$ cat config.mk
export PLATFORM = asap7
export DESIGN_NAME = varredura_matriz_flat
export DESIGN_NICKNAME = d
export VERILOG_FILES = /design/src/rtl/varredura_matriz_if.sv /design/src/rtl/varredura_matriz.sv /design/src/flat_wrapper.sv
export SDC_FILE = /design/constraint.sdc
export NUM_CORES = 1
export LEC_CHECK = 0
export ABC_AREA = 1
export BUFFER_PORTS_ARGS = -buffer_cell BUFx2_ASAP7_75t_R
export CORE_MARGIN = 2
export CORE_UTILIZATION = 60
export CORNER = TC
export CTS_CLUSTER_DIAMETER = 5
export DETAILED_ROUTE_END_ITERATION = 6
export HOLD_SLACK_MARGIN = 3.0
export MAX_ROUTING_LAYER = M5
export PLACE_DENSITY = 0.81
export SETUP_SLACK_MARGIN = 30.0
export SLEW_MARGIN = 20
export SYNTH_ARGS = -nofsm -noshare
export SYNTH_HDL_FRONTEND = slang
export SYNTH_SLANG_ARGS = --single-unit
$ cat constraint.sdc
# times in ps, capacitances in fF
create_clock -name clock -period 468 [get_ports clock]
set_input_delay 23.4 -clock clock [delete_from_list [all_inputs] [get_ports clock]]
set_output_delay 23.4 -clock clock [all_outputs]
set_load 2 [all_outputs]
$ cat src/rtl/varredura_matriz_if.sv
// varredura_matriz_if: row-write handshake and commit request between the pattern loader and the scan controller
// master (loader): drives carga_valida, carga_linha, carga_dados, troca; reads carga_pronta
// slave (controller): reads the request fields; drives carga_pronta
interface varredura_matriz_if #(parameter int COLS = 5);
  logic carga_valida, carga_pronta, troca;
  logic [2:0] carga_linha;
  logic [COLS-1:0] carga_dados;
  modport master (output carga_valida, carga_linha, carga_dados, troca, input carga_pronta);
  modport slave (input carga_valida, carga_linha, carga_dados, troca, output carga_pronta);
endinterface

$ cat src/rtl/varredura_matriz.sv
// varredura_matriz: 7-row LED matrix scan controller with shadow/active column buffers committed at frame boundaries
// clock, reset (async, active-high); habilita: 1 = scan, 0 = idle (code 000 selects the 7-segment path)
// carga: write handshake (slave) into the shadow buffer plus troca commit request
// CH2..CH0: row code; valido: 1 = rows blanked; colunas: active bits of current row; fim_quadro: frame-boundary pulse
// MATRIZ_BRILHO_EN: adds brilho[2:0], shortening the lit part of each row slot
module varredura_matriz #(parameter int DWELL = 1000, parameter int COLS = 5) (
  input logic clock,
  input logic reset,
  input logic habilita,
`ifdef MATRIZ_BRILHO_EN
  input logic [2:0] brilho,
`endif
  varredura_matriz_if.slave carga,
  output logic CH2,
  output logic CH1,
  output logic CH0,
  output logic valido,
  output logic [COLS-1:0] colunas,
  output logic fim_quadro
);
  localparam int CW = $clog2(DWELL + 1);
  typedef enum logic [1:0] {OCIOSO, APAGA, ACENDE} estado_t;
  estado_t estado;
  logic [2:0] linha, linha_nx;
  logic [CW-1:0] cnt, lim, lim_nx;
  logic [COLS-1:0] sombra [1:7], ativo [1:7], sombra_nx [1:7];
  logic grava, fim_linha, quadro, copia;
  assign grava = carga.carga_valida && carga.carga_pronta;
  assign fim_linha = estado == ACENDE && cnt == CW'(DWELL - 1);
  assign quadro = fim_linha && linha == 3'd7;
  assign linha_nx = (estado == OCIOSO || linha == 3'd7) ? 3'd1 : linha + 3'd1;
  // a pending commit waits for the frame boundary; when idle there is no frame to protect
  assign copia = (estado == OCIOSO && (carga.troca || !carga.carga_pronta)) || (quadro && habilita && !carga.carga_pronta);
`ifdef MATRIZ_BRILHO_EN
  assign lim_nx = CW'(1 + ((int'(brilho) + 1) * (DWELL - 1)) / 8);
`else
  assign lim_nx = CW'(DWELL);
`endif
  // shadow as it will be after this edge, so a same-cycle write lands in the committed copy
  always_comb begin
    for (int i = 1; i <= 7; i++) sombra_nx[i] = (grava && carga.carga_linha == 3'(i)) ? carga.carga_dados : sombra[i];
  end
  always_ff @(posedge clock or posedge reset) begin
    if (reset) begin
      estado <= OCIOSO;
      linha <= '0;
      cnt <= '0;
      lim <= '0;
      {CH2, CH1, CH0} <= 3'd0;
      valido <= 1'b1;
      colunas <= '0;
      fim_quadro <= 1'b0;
      carga.carga_pronta <= 1'b1;
      for (int i = 1; i <= 7; i++) begin
        sombra[i] <= '0;
        ativo[i] <= '0;
      end
    end else begin
      sombra <= sombra_nx;
      if (copia) ativo <= sombra_nx;
      carga.carga_pronta <= copia || (carga.carga_pronta && !carga.troca);
      fim_quadro <= habilita && quadro;
      if (!habilita) begin
        estado <= OCIOSO;
        linha <= '0;
        cnt <= '0;
        {CH2, CH1, CH0} <= 3'd0;
        valido <= 1'b1;
        colunas <= '0;
      end else if (estado == OCIOSO || fim_linha) begin
        estado <= APAGA;
        linha <= linha_nx;
        cnt <= '0;
        {CH2, CH1, CH0} <= linha_nx;
        valido <= 1'b1;
        colunas <= copia ? sombra_nx[linha_nx] : ativo[linha_nx];
      end else begin
        if (estado == APAGA) lim <= lim_nx;
        estado <= ACENDE;
        cnt <= cnt + CW'(1);
        // brightness limit is latched during APAGA so it cannot change mid-slot
        valido <= (cnt + CW'(1)) >= (estado == APAGA ? lim_nx : lim);
      end
    end
  end
endmodule
$ cat src/flat_wrapper.sv
// flat-port wrapper written by rule: the top's interface ports become plain ports
module varredura_matriz_flat 
#(parameter int DWELL = 1000, parameter int COLS = 5)
  (clock, reset, habilita, CH2, CH1, CH0, valido, colunas, fim_quadro, carga_carga_valida, carga_carga_linha, carga_carga_dados, carga_troca, carga_carga_pronta);
  varredura_matriz_if #(.COLS(COLS)) carga_i ();
  input logic clock;
  input logic reset;
  input logic habilita;
  output logic CH2;
  output logic CH1;
  output logic CH0;
  output logic valido;
  output logic [COLS-1:0] colunas;
  output logic fim_quadro;
  input wire logic [$bits(carga_i.carga_valida)-1:0] carga_carga_valida;
  input wire logic [$bits(carga_i.carga_linha)-1:0] carga_carga_linha;
  input wire logic [$bits(carga_i.carga_dados)-1:0] carga_carga_dados;
  input wire logic [$bits(carga_i.troca)-1:0] carga_troca;
  output wire logic [$bits(carga_i.carga_pronta)-1:0] carga_carga_pronta;
  assign carga_i.carga_valida = carga_carga_valida;
  assign carga_i.carga_linha = carga_carga_linha;
  assign carga_i.carga_dados = carga_carga_dados;
  assign carga_i.troca = carga_troca;
  assign carga_carga_pronta = carga_i.carga_pronta;
  varredura_matriz #(.DWELL(DWELL), .COLS(COLS)) u_core (.clock(clock), .reset(reset), .habilita(habilita), .carga(carga_i), .CH2(CH2), .CH1(CH1), .CH0(CH0), .valido(valido), .colunas(colunas), .fim_quadro(fim_quadro));
endmodule
==> run_results.csv, run 1 <==
group,metric,value,unit
synthesis,syn_area,78.9,µm²
setup_path,path_buf_inv,1,
clock_tree,h-tree-depth,3,
synthesis,synthTopCellsByArea,"DFFASRHQNx1 49%, NOR2x1 12%, AO21x1 9.0%",
sta,period_needed,370,ps
pwr,vdd_drop_max,2.89,mV
setup_path,rr_endpoint,"u_core.ativo[9]$_DFFE_PP0P_",
global_routing,grt_max_degree,74,
finish,final_cell_mix,"104 x NOR2x1, 103 x DFFASRHQNx1, 103 x TIEHIx1",
synthesis,ys_ff_latch,103,
floorplanning,die_h,15.5,µm
clock_tree,numCtsBuffers,9,
sta,post-route-period-util,79.1,%
clock_tree,clk_latency,68,ps
clock_tree,root_buffer,"BUFx4",
sta,fmax,2700,MHz
routing,drc,0,
routing,detail_route.wl_per_cell,1.79,µm
sta,worstMarginPinSlew,238,ps
routing,num_vias,4813,
place,place_congestion,0.659,
synthesis,synth_cells,524,
global_routing,grt_usage,9.01,%
routing,antenna_left,0,
run_status,outcome,"complete, no violations",
sta,report.final.slew_viol_count,0,
synthesis,synth_fa_ha_area_share,0,%
setup_path,max_stage_delay,102,ps
clock_tree,clkTransAtPathRegs,31,ps
synthesis,synthFlopType,"DFFASRHQNx1",
finish,diodes,0,
synthesis,avgSynthCellArea,0.151,µm²
setup_path,cp_slowest_cell,"DFFASRHQNx1",
finish,nets,663,
sta,slew_headroom,25.6,%
clock_tree,post_cts_resized,0,
setup_path,path_cells,"NOR3x2 -> NAND3x1 -> NOR2x1 -> NAND3x1 -> AOI21x1 -> BUFx6f -> NOR2x1 -> AO21x1",
synthesis,synth.largest_area_cell,"DFFASRHQNx1",
place,placedInstanceArea,84.9,µm²
setup_path,start_kind,"flip-flop",
sta,skew,4.58,ps
setup_path,reg2reg_depth,8,
synthesis,yosysSeqAreaShare,49.5,%
synthesis,ys_types,31,
setup_path,r2r_start,"u_core.cnt[0]$_DFF_PP0_",
clock_tree,cts_tree,"built",
floorplanning,dieWidth,15.5,µm
floorplanning,core,126,µm²
synthesis,synth-simple-area-share,21.6,%
clock_tree,cts_sinks,103,
synthesis,synth_comb_area_leader,"simple AND/OR/NAND/NOR gates",
routing,dr.pass1.iters,3,
clock_tree,cts_buffer_depth,2,
global_routing,grt_pass1_vias,4417,
pwr,power.total,749,µW
sta,whs,5.69,ps
global_routing,grt_overflow_total,0,
sta,rsz0062_at_grt,"no",
worst_hold_path,holdPathEnd,"u_core.sombra[16]$_DFF_PP0_",
finish,final_cell_area,88.1,µm²
setup_path,worstSetupPathType,"flip-flop to flip-flop",
setup_path,cp_top_family,"simple AND/OR/NAND/NOR gates",
clock_tree,cts_setup_buffers,0,
setup_path,worst-endpoint-arrival,421,ps
pwr,powerDensity,8500,mW/mm²
synthesis,synthArstFlopShare,100,%
finish,mostFrequentLayoutCell,"NOR2x1",
finish,drive_gt1_share,14.2,%
synthesis,ys_warn_count,1,
place,port_buffers,23,
setup_path,r2r_slack,98,ps
sta,setup_viol,0,
floorplanning,die_area,239,µm²
finish,utilization,69.9,%
sta,finalSetupTns,0,ps
global_routing,grt_pass1_wl,2.19,mm
synthesis,synth-xor-area-share,1.02,%
setup_path,cp-end-kind,"flip-flop",
routing,drt_first_iter_violations,112,
setup_path,path_max_fanout,61,
floorplanning,start_util,62.5,%
synthesis,synth.top_cell.area_share,49.5,%
sta,hold_viol,0,
place,dp_hpwl,979,µm
job,drv_cap,0,
setup_path,cp_data_required_time,518,ps
routing,wl,1.32,mm
finish,area_growth,11.7,%
pwr,p_leak,51.3,nW
routing,viasPerCell,6.53,
floorplanning,ios,24,
worst_hold_path,hp-class,"primary input to flip-flop",
worst_hold_path,hp-start,"carga_carga_dados[1]",
floorplanning,rows,41,
worst_hold_path,hold_depth,3,
synthesis,synth_compound_area_share,20.8,%
## kinds of logic after synthesis
group	Yosys count
simple gates	175
compound gates	158
other cells	1
flops	103
xor+xnor	5
buf+inv	82
## worst min-delay path, stage by stage
cell and delay, ps:
BUFx2 15, BUFx2 26, AO21x1 27
## cell usage after synthesis, types with 3 or more instances
master and number:
NAND2x1 25, BUFx4f 3, NAND3x1 8, AND2x2 11, XOR2x2 4, NAND2x2 4, OAI21x1 30, NOR2x2 4
BUFx2 4, BUFx3 17, AOI21x1 37, INVx1 46, AND3x1 14, DFFASRHQNx1 103, NOR2x1 104, AO21x1 81
AOI211x1 5, BUFx6f 5, INVx2 4
## state kept, by name (all words and copies together) (netlist names)
| signal | cells |
|---|---|
| u_core.carga.carga_pronta | 1 |
| u_core.ativo | 35 |
| u_core.sombra | 35 |
| u_core.fim_quadro | 1 |
| u_core.colunas | 5 |
| u_core.estado | 2 |
| u_core.CH1 | 1 |
| u_core.CH0 | 1 |
| u_core.lim | 10 |
| u_core.cnt | 10 |
| u_core.valido | 1 |
| u_core.linha | 1 |
## timing repair
item,in CTS,in global routing
hold buffers,13,2
setup endpoints to repair,0,0
hold endpoints to repair,57,3
## worst max path at each step
stage	from	end	cells after the start
3_5_place_dp	u_core.estado[0]$_DFF_PP0_	u_core.colunas[3]$_DFFE_PP0P_	8
6_report	u_core.cnt[0]$_DFF_PP0_	u_core.ativo[9]$_DFFE_PP0P_	8
2_1_floorplan	reset	u_core.carga.carga_pronta$_DFF_PP1_	1
3_3_place_gp	u_core.estado[0]$_DFF_PP0_	u_core.colunas[3]$_DFFE_PP0P_	8
5_1_grt	u_core.cnt[0]$_DFF_PP0_	u_core.ativo[9]$_DFFE_PP0P_	8
4_1_cts	u_core.cnt[0]$_DFF_PP0_	u_core.ativo[7]$_DFFE_PP0P_	8
## layer usage
layer	vias up	wire, µm	GRT usage (%)
M7	-	0	-
M6	0	0	-
M5	0	22	1.49
M4	23	140	2.47
M3	268	694	14.5
M2	2686	461	15.1
M1	1836	-	-
## power breakdown
group / switching, mW / internal (mW) / total [mW]
Clock: 0.0934 / 0.0519 / 0.145
Sequential: 0.0516 / 0.316 / 0.368
Combinational: 0.133 / 0.103 / 0.236
## final cells by class
cell class	instances	area [µm²]
clock buffer	10	1.12
fill	638	38.0
multi-input combinational	338	34.3
timing repair buffer	43	3.32
inverter	52	2.42
clock inverter	6	1.04
sequential	103	39.0
tap	82	2.39
tie	103	4.51
## metrics by stage
| step | setup WS (ps) | instances |
|---|---|---|
| CTS | 113 | 735 |
| global placement | 121 | 706 |
| global route | 94.2 | 737 |
| finish | 97.6 | 737 |
| detailed placement | 118 | 706 |
| floorplan | 50.2 | 626 |
Note: power is estimated with default switching activity, not from simulation.
==> inputs of run 2 (changes only) <==
--- a/config.mk
+++ b/config.mk
@@ -5,7 +5,7 @@
 export SDC_FILE = /design/constraint.sdc
 export NUM_CORES = 1
 export LEC_CHECK = 0
-export ABC_AREA = 1
+export ABC_AREA = 0
 export BUFFER_PORTS_ARGS = -buffer_cell BUFx2_ASAP7_75t_R
 export CORE_MARGIN = 2
 export CORE_UTILIZATION = 60
==> constraint.sdc (replaced) <==
# times in ps, capacitances in fF
create_clock -name clock -period 380 [get_ports clock]
set_input_delay 19 -clock clock [delete_from_list [all_inputs] [get_ports clock]]
set_output_delay 19 -clock clock [all_outputs]
set_load 2 [all_outputs]
==> run_results.csv, run 2 <==
group,metric,value,unit
place,preCtsSetupSlack,57.5,ps
setup_path,start_kind,"flip-flop",
global_routing,grt_max_degree,65,
sta,slew_headroom,32.4,%
synthesis,ys_ff_latch,103,
synthesis,yosysSeqAreaShare,52.3,%
pwr,powerDensity,10900,mW/mm²
synthesis,yosysMostFrequentCell,"DFFASRHQNx1",
finish,final_cell_area,85.1,µm²
floorplanning,die_h,15.1,µm
synthesis,synth.top_cell.area_share,52.3,%
synthesis,synth.largest_area_cell,"DFFASRHQNx1",
global_routing,grt_pass1_wl,2.21,mm
synthesis,syn_area,74.6,µm²
finish,area_growth,14.1,%
sta,rsz0062_at_grt,"no",
setup_path,worstSetupPathType,"flip-flop to flip-flop",
clock_tree,clkTransAtPathRegs,30,ps
finish,drive_gt1_share,31.6,%
finish,nets,631,
routing,num_vias,5039,
finish,multi_input_area,31.5,µm²
sta,whs,3.83,ps
floorplanning,start_util,62.4,%
synthesis,synth_cells,481,
sta,worstMarginPinSlew,216,ps
floorplanning,die_area,229,µm²
clock_tree,root_buffer,"BUFx4",
synthesis,ys_types,38,
floorplanning,dieWidth,15.1,µm
routing,viasPerCell,7.17,
clock_tree,clk_latency,68,ps
clock_tree,numCtsBuffers,9,
sta,post-route-period-util,86.5,%
global_routing,grt_pass1_vias,4336,
routing,drc,0,
finish,final_cell_mix,"103 x DFFASRHQNx1, 103 x TIEHIx1, 77 x NAND2x1",
global_routing,grt_overflow_total,0,
sta,finalWorstSetupSlack,51.4,ps
job,drv_cap,0,
pwr,p_leak,56.9,nW
sta,setup_viol,0,
sta,period_needed,329,ps
clock_tree,cts_buffer_depth,2,
sta,fmax,3040,MHz
clock_tree,cts_tree,"built",
setup_path,cp_data_required_time,431,ps
clock_tree,cts_sinks,103,
routing,drt_first_iter_violations,181,
synthesis,synthArstFlopShare,100,%
finish,reg.largest.list,"u_core.ativo: 35 flops, u_core.sombra: 35 flops",
run_status,outcome,"complete, no violations",
setup_path,cp-end-kind,"flip-flop",
floorplanning,ios,24,
routing,dr.pass1.iters,4,
place,dp_hpwl,1.00,mm
setup_path,path_max_fanout,13,
place,port_buffers,23,
clock_tree,h-tree-depth,3,
routing,wl,1.40,mm
setup_path,worst-endpoint-arrival,380,ps
global_routing,grt_usage,9.68,%
pwr,vdd_drop_max,6.99,mV
sta,finalSetupTns,0,ps
synthesis,avgSynthCellArea,0.155,µm²
pwr,power.total,927,µW
synthesis,synth_top_cells_by_count,"103 x DFFASRHQNx1, 77 x NAND2x1, 70 x OA21x2, 40 x INVx1, 35 x AO21x1",
synthesis,ys_warn_count,1,
clock_tree,cts_setup_buffers,0,
sta,report.final.slew_viol_count,0,
floorplanning,rows,40,
routing,detail_route.wl_per_cell,1.99,µm
worst_hold_path,hp-class,"primary input to asynchronous set/reset pin",
synthesis,synthFlopType,"DFFASRHQNx1",
place,place_congestion,0.671,
finish,diodes,0,
finish,seqCellArea,39.0,µm²
sta,hold_viol,0,
sta,skew,5.17,ps
finish,fill_cells,604,
synthesis,synthTopCellsByArea,"DFFASRHQNx1 52%, OA21x2 9.6%, NAND2x1 9.0%",
routing,antenna_left,0,
floorplanning,core,120,µm²
place,placedInstanceArea,81.9,µm²
-- run 2: cell count changes in the layout (fill, tap and decap cells not counted), sizes merged, moves of 10 or more --
cell	before	now
OA211	0	21
NOR2	108	21
AO32	1	11
AOI21	37	1
BUF	53	64
OAI21	30	1
AND2	11	21
NAND2	29	77
OA21	0	70
INV	56	44
AO21	81	35
-- run 2: critical path: stages, from the launching register on --
cell and delay, ps:
DFFASRHQNx1 100, AND5x1 55, AO32x1 33, BUFx3 30, AND2x2 36, OA21x2 29, AO221x1 24
-- run 2: routing by layer --
| layer | GRT usage (%) | wire, µm |
|---|---|---|
| M7 | - | 0 |
| M6 | - | 0 |
| M5 | 1.40 | 21 |
| M4 | 2.46 | 153 |
| M3 | 15.2 | 730 |
| M2 | 17.2 | 496 |
-- run 2: cells by family (layout without fill, tap and decap cells) --
family / after synthesis / in the layout / share of synthesized area [%]
AOI/OAI and AO/OA: 156 / 156 / 22.6
xor gates and xnor gates: 10 / 10 / 2.19
buffers and inverters: 68 / 108 / 5.39
DFF: 103 / 103 / 52.3
other: 1 / 103 / 0.0586
and+or+nand+nor: 143 / 143 / 17.5
-- run 2: power breakdown --
group          internal [mW]  switching [mW]  leakage, nW
Sequential             0.401          0.0498         18.7
Clock                 0.0864           0.106         2.47
Combinational          0.149           0.135         35.7
-- run 2: final timing paths --
kind,to,cells after the start,slack [ps],from
max reg2reg,u_core.colunas[4]$_DFFE_PP0P_,6,51,u_core.estado[0]$_DFF_PP0_
min in group clock,u_core.fim_quadro$_DFF_PP0_,4,10,habilita
min,u_core.ativo[24]$_DFFE_PP0P_,3,4,reset
max in group asynchronous,u_core.sombra[0]$_DFF_PP0_,4,257,reset
min reg2reg,u_core.lim[5]$_DFFE_PP0P_,1,59,u_core.lim[5]$_DFFE_PP0P_
max,u_core.colunas[4]$_DFFE_PP0P_,6,51,u_core.estado[0]$_DFF_PP0_
-- run 2: timing repair --
item                                   in CTS  in global routing
endpoints found under the hold margin      99                 12
hold buffers                               16                  2
gates resized for setup                     0                  0
-- run 2: through the flow --
step	instances	util (%)
3_5_place_dp	669	68.5
2_1_floorplan	583	-
3_3_place_gp	669	68.5
6_report	703	71.2
5_1_grt	703	71.2
4_1_cts	701	71.1
-- run 2: final cells by class --
| cell class | instances | share of cell area (%) |
|---|---|---|
| clock inverter | 3 | 0.308 |
| tie | 103 | 5.29 |
| sequential | 103 | 45.9 |
| inverter | 41 | 2.16 |
| timing repair buffer | 51 | 4.68 |
| tap | 80 | 2.74 |
| clock buffer | 13 | 1.97 |
| multi-input combinational | 309 | 37.0 |
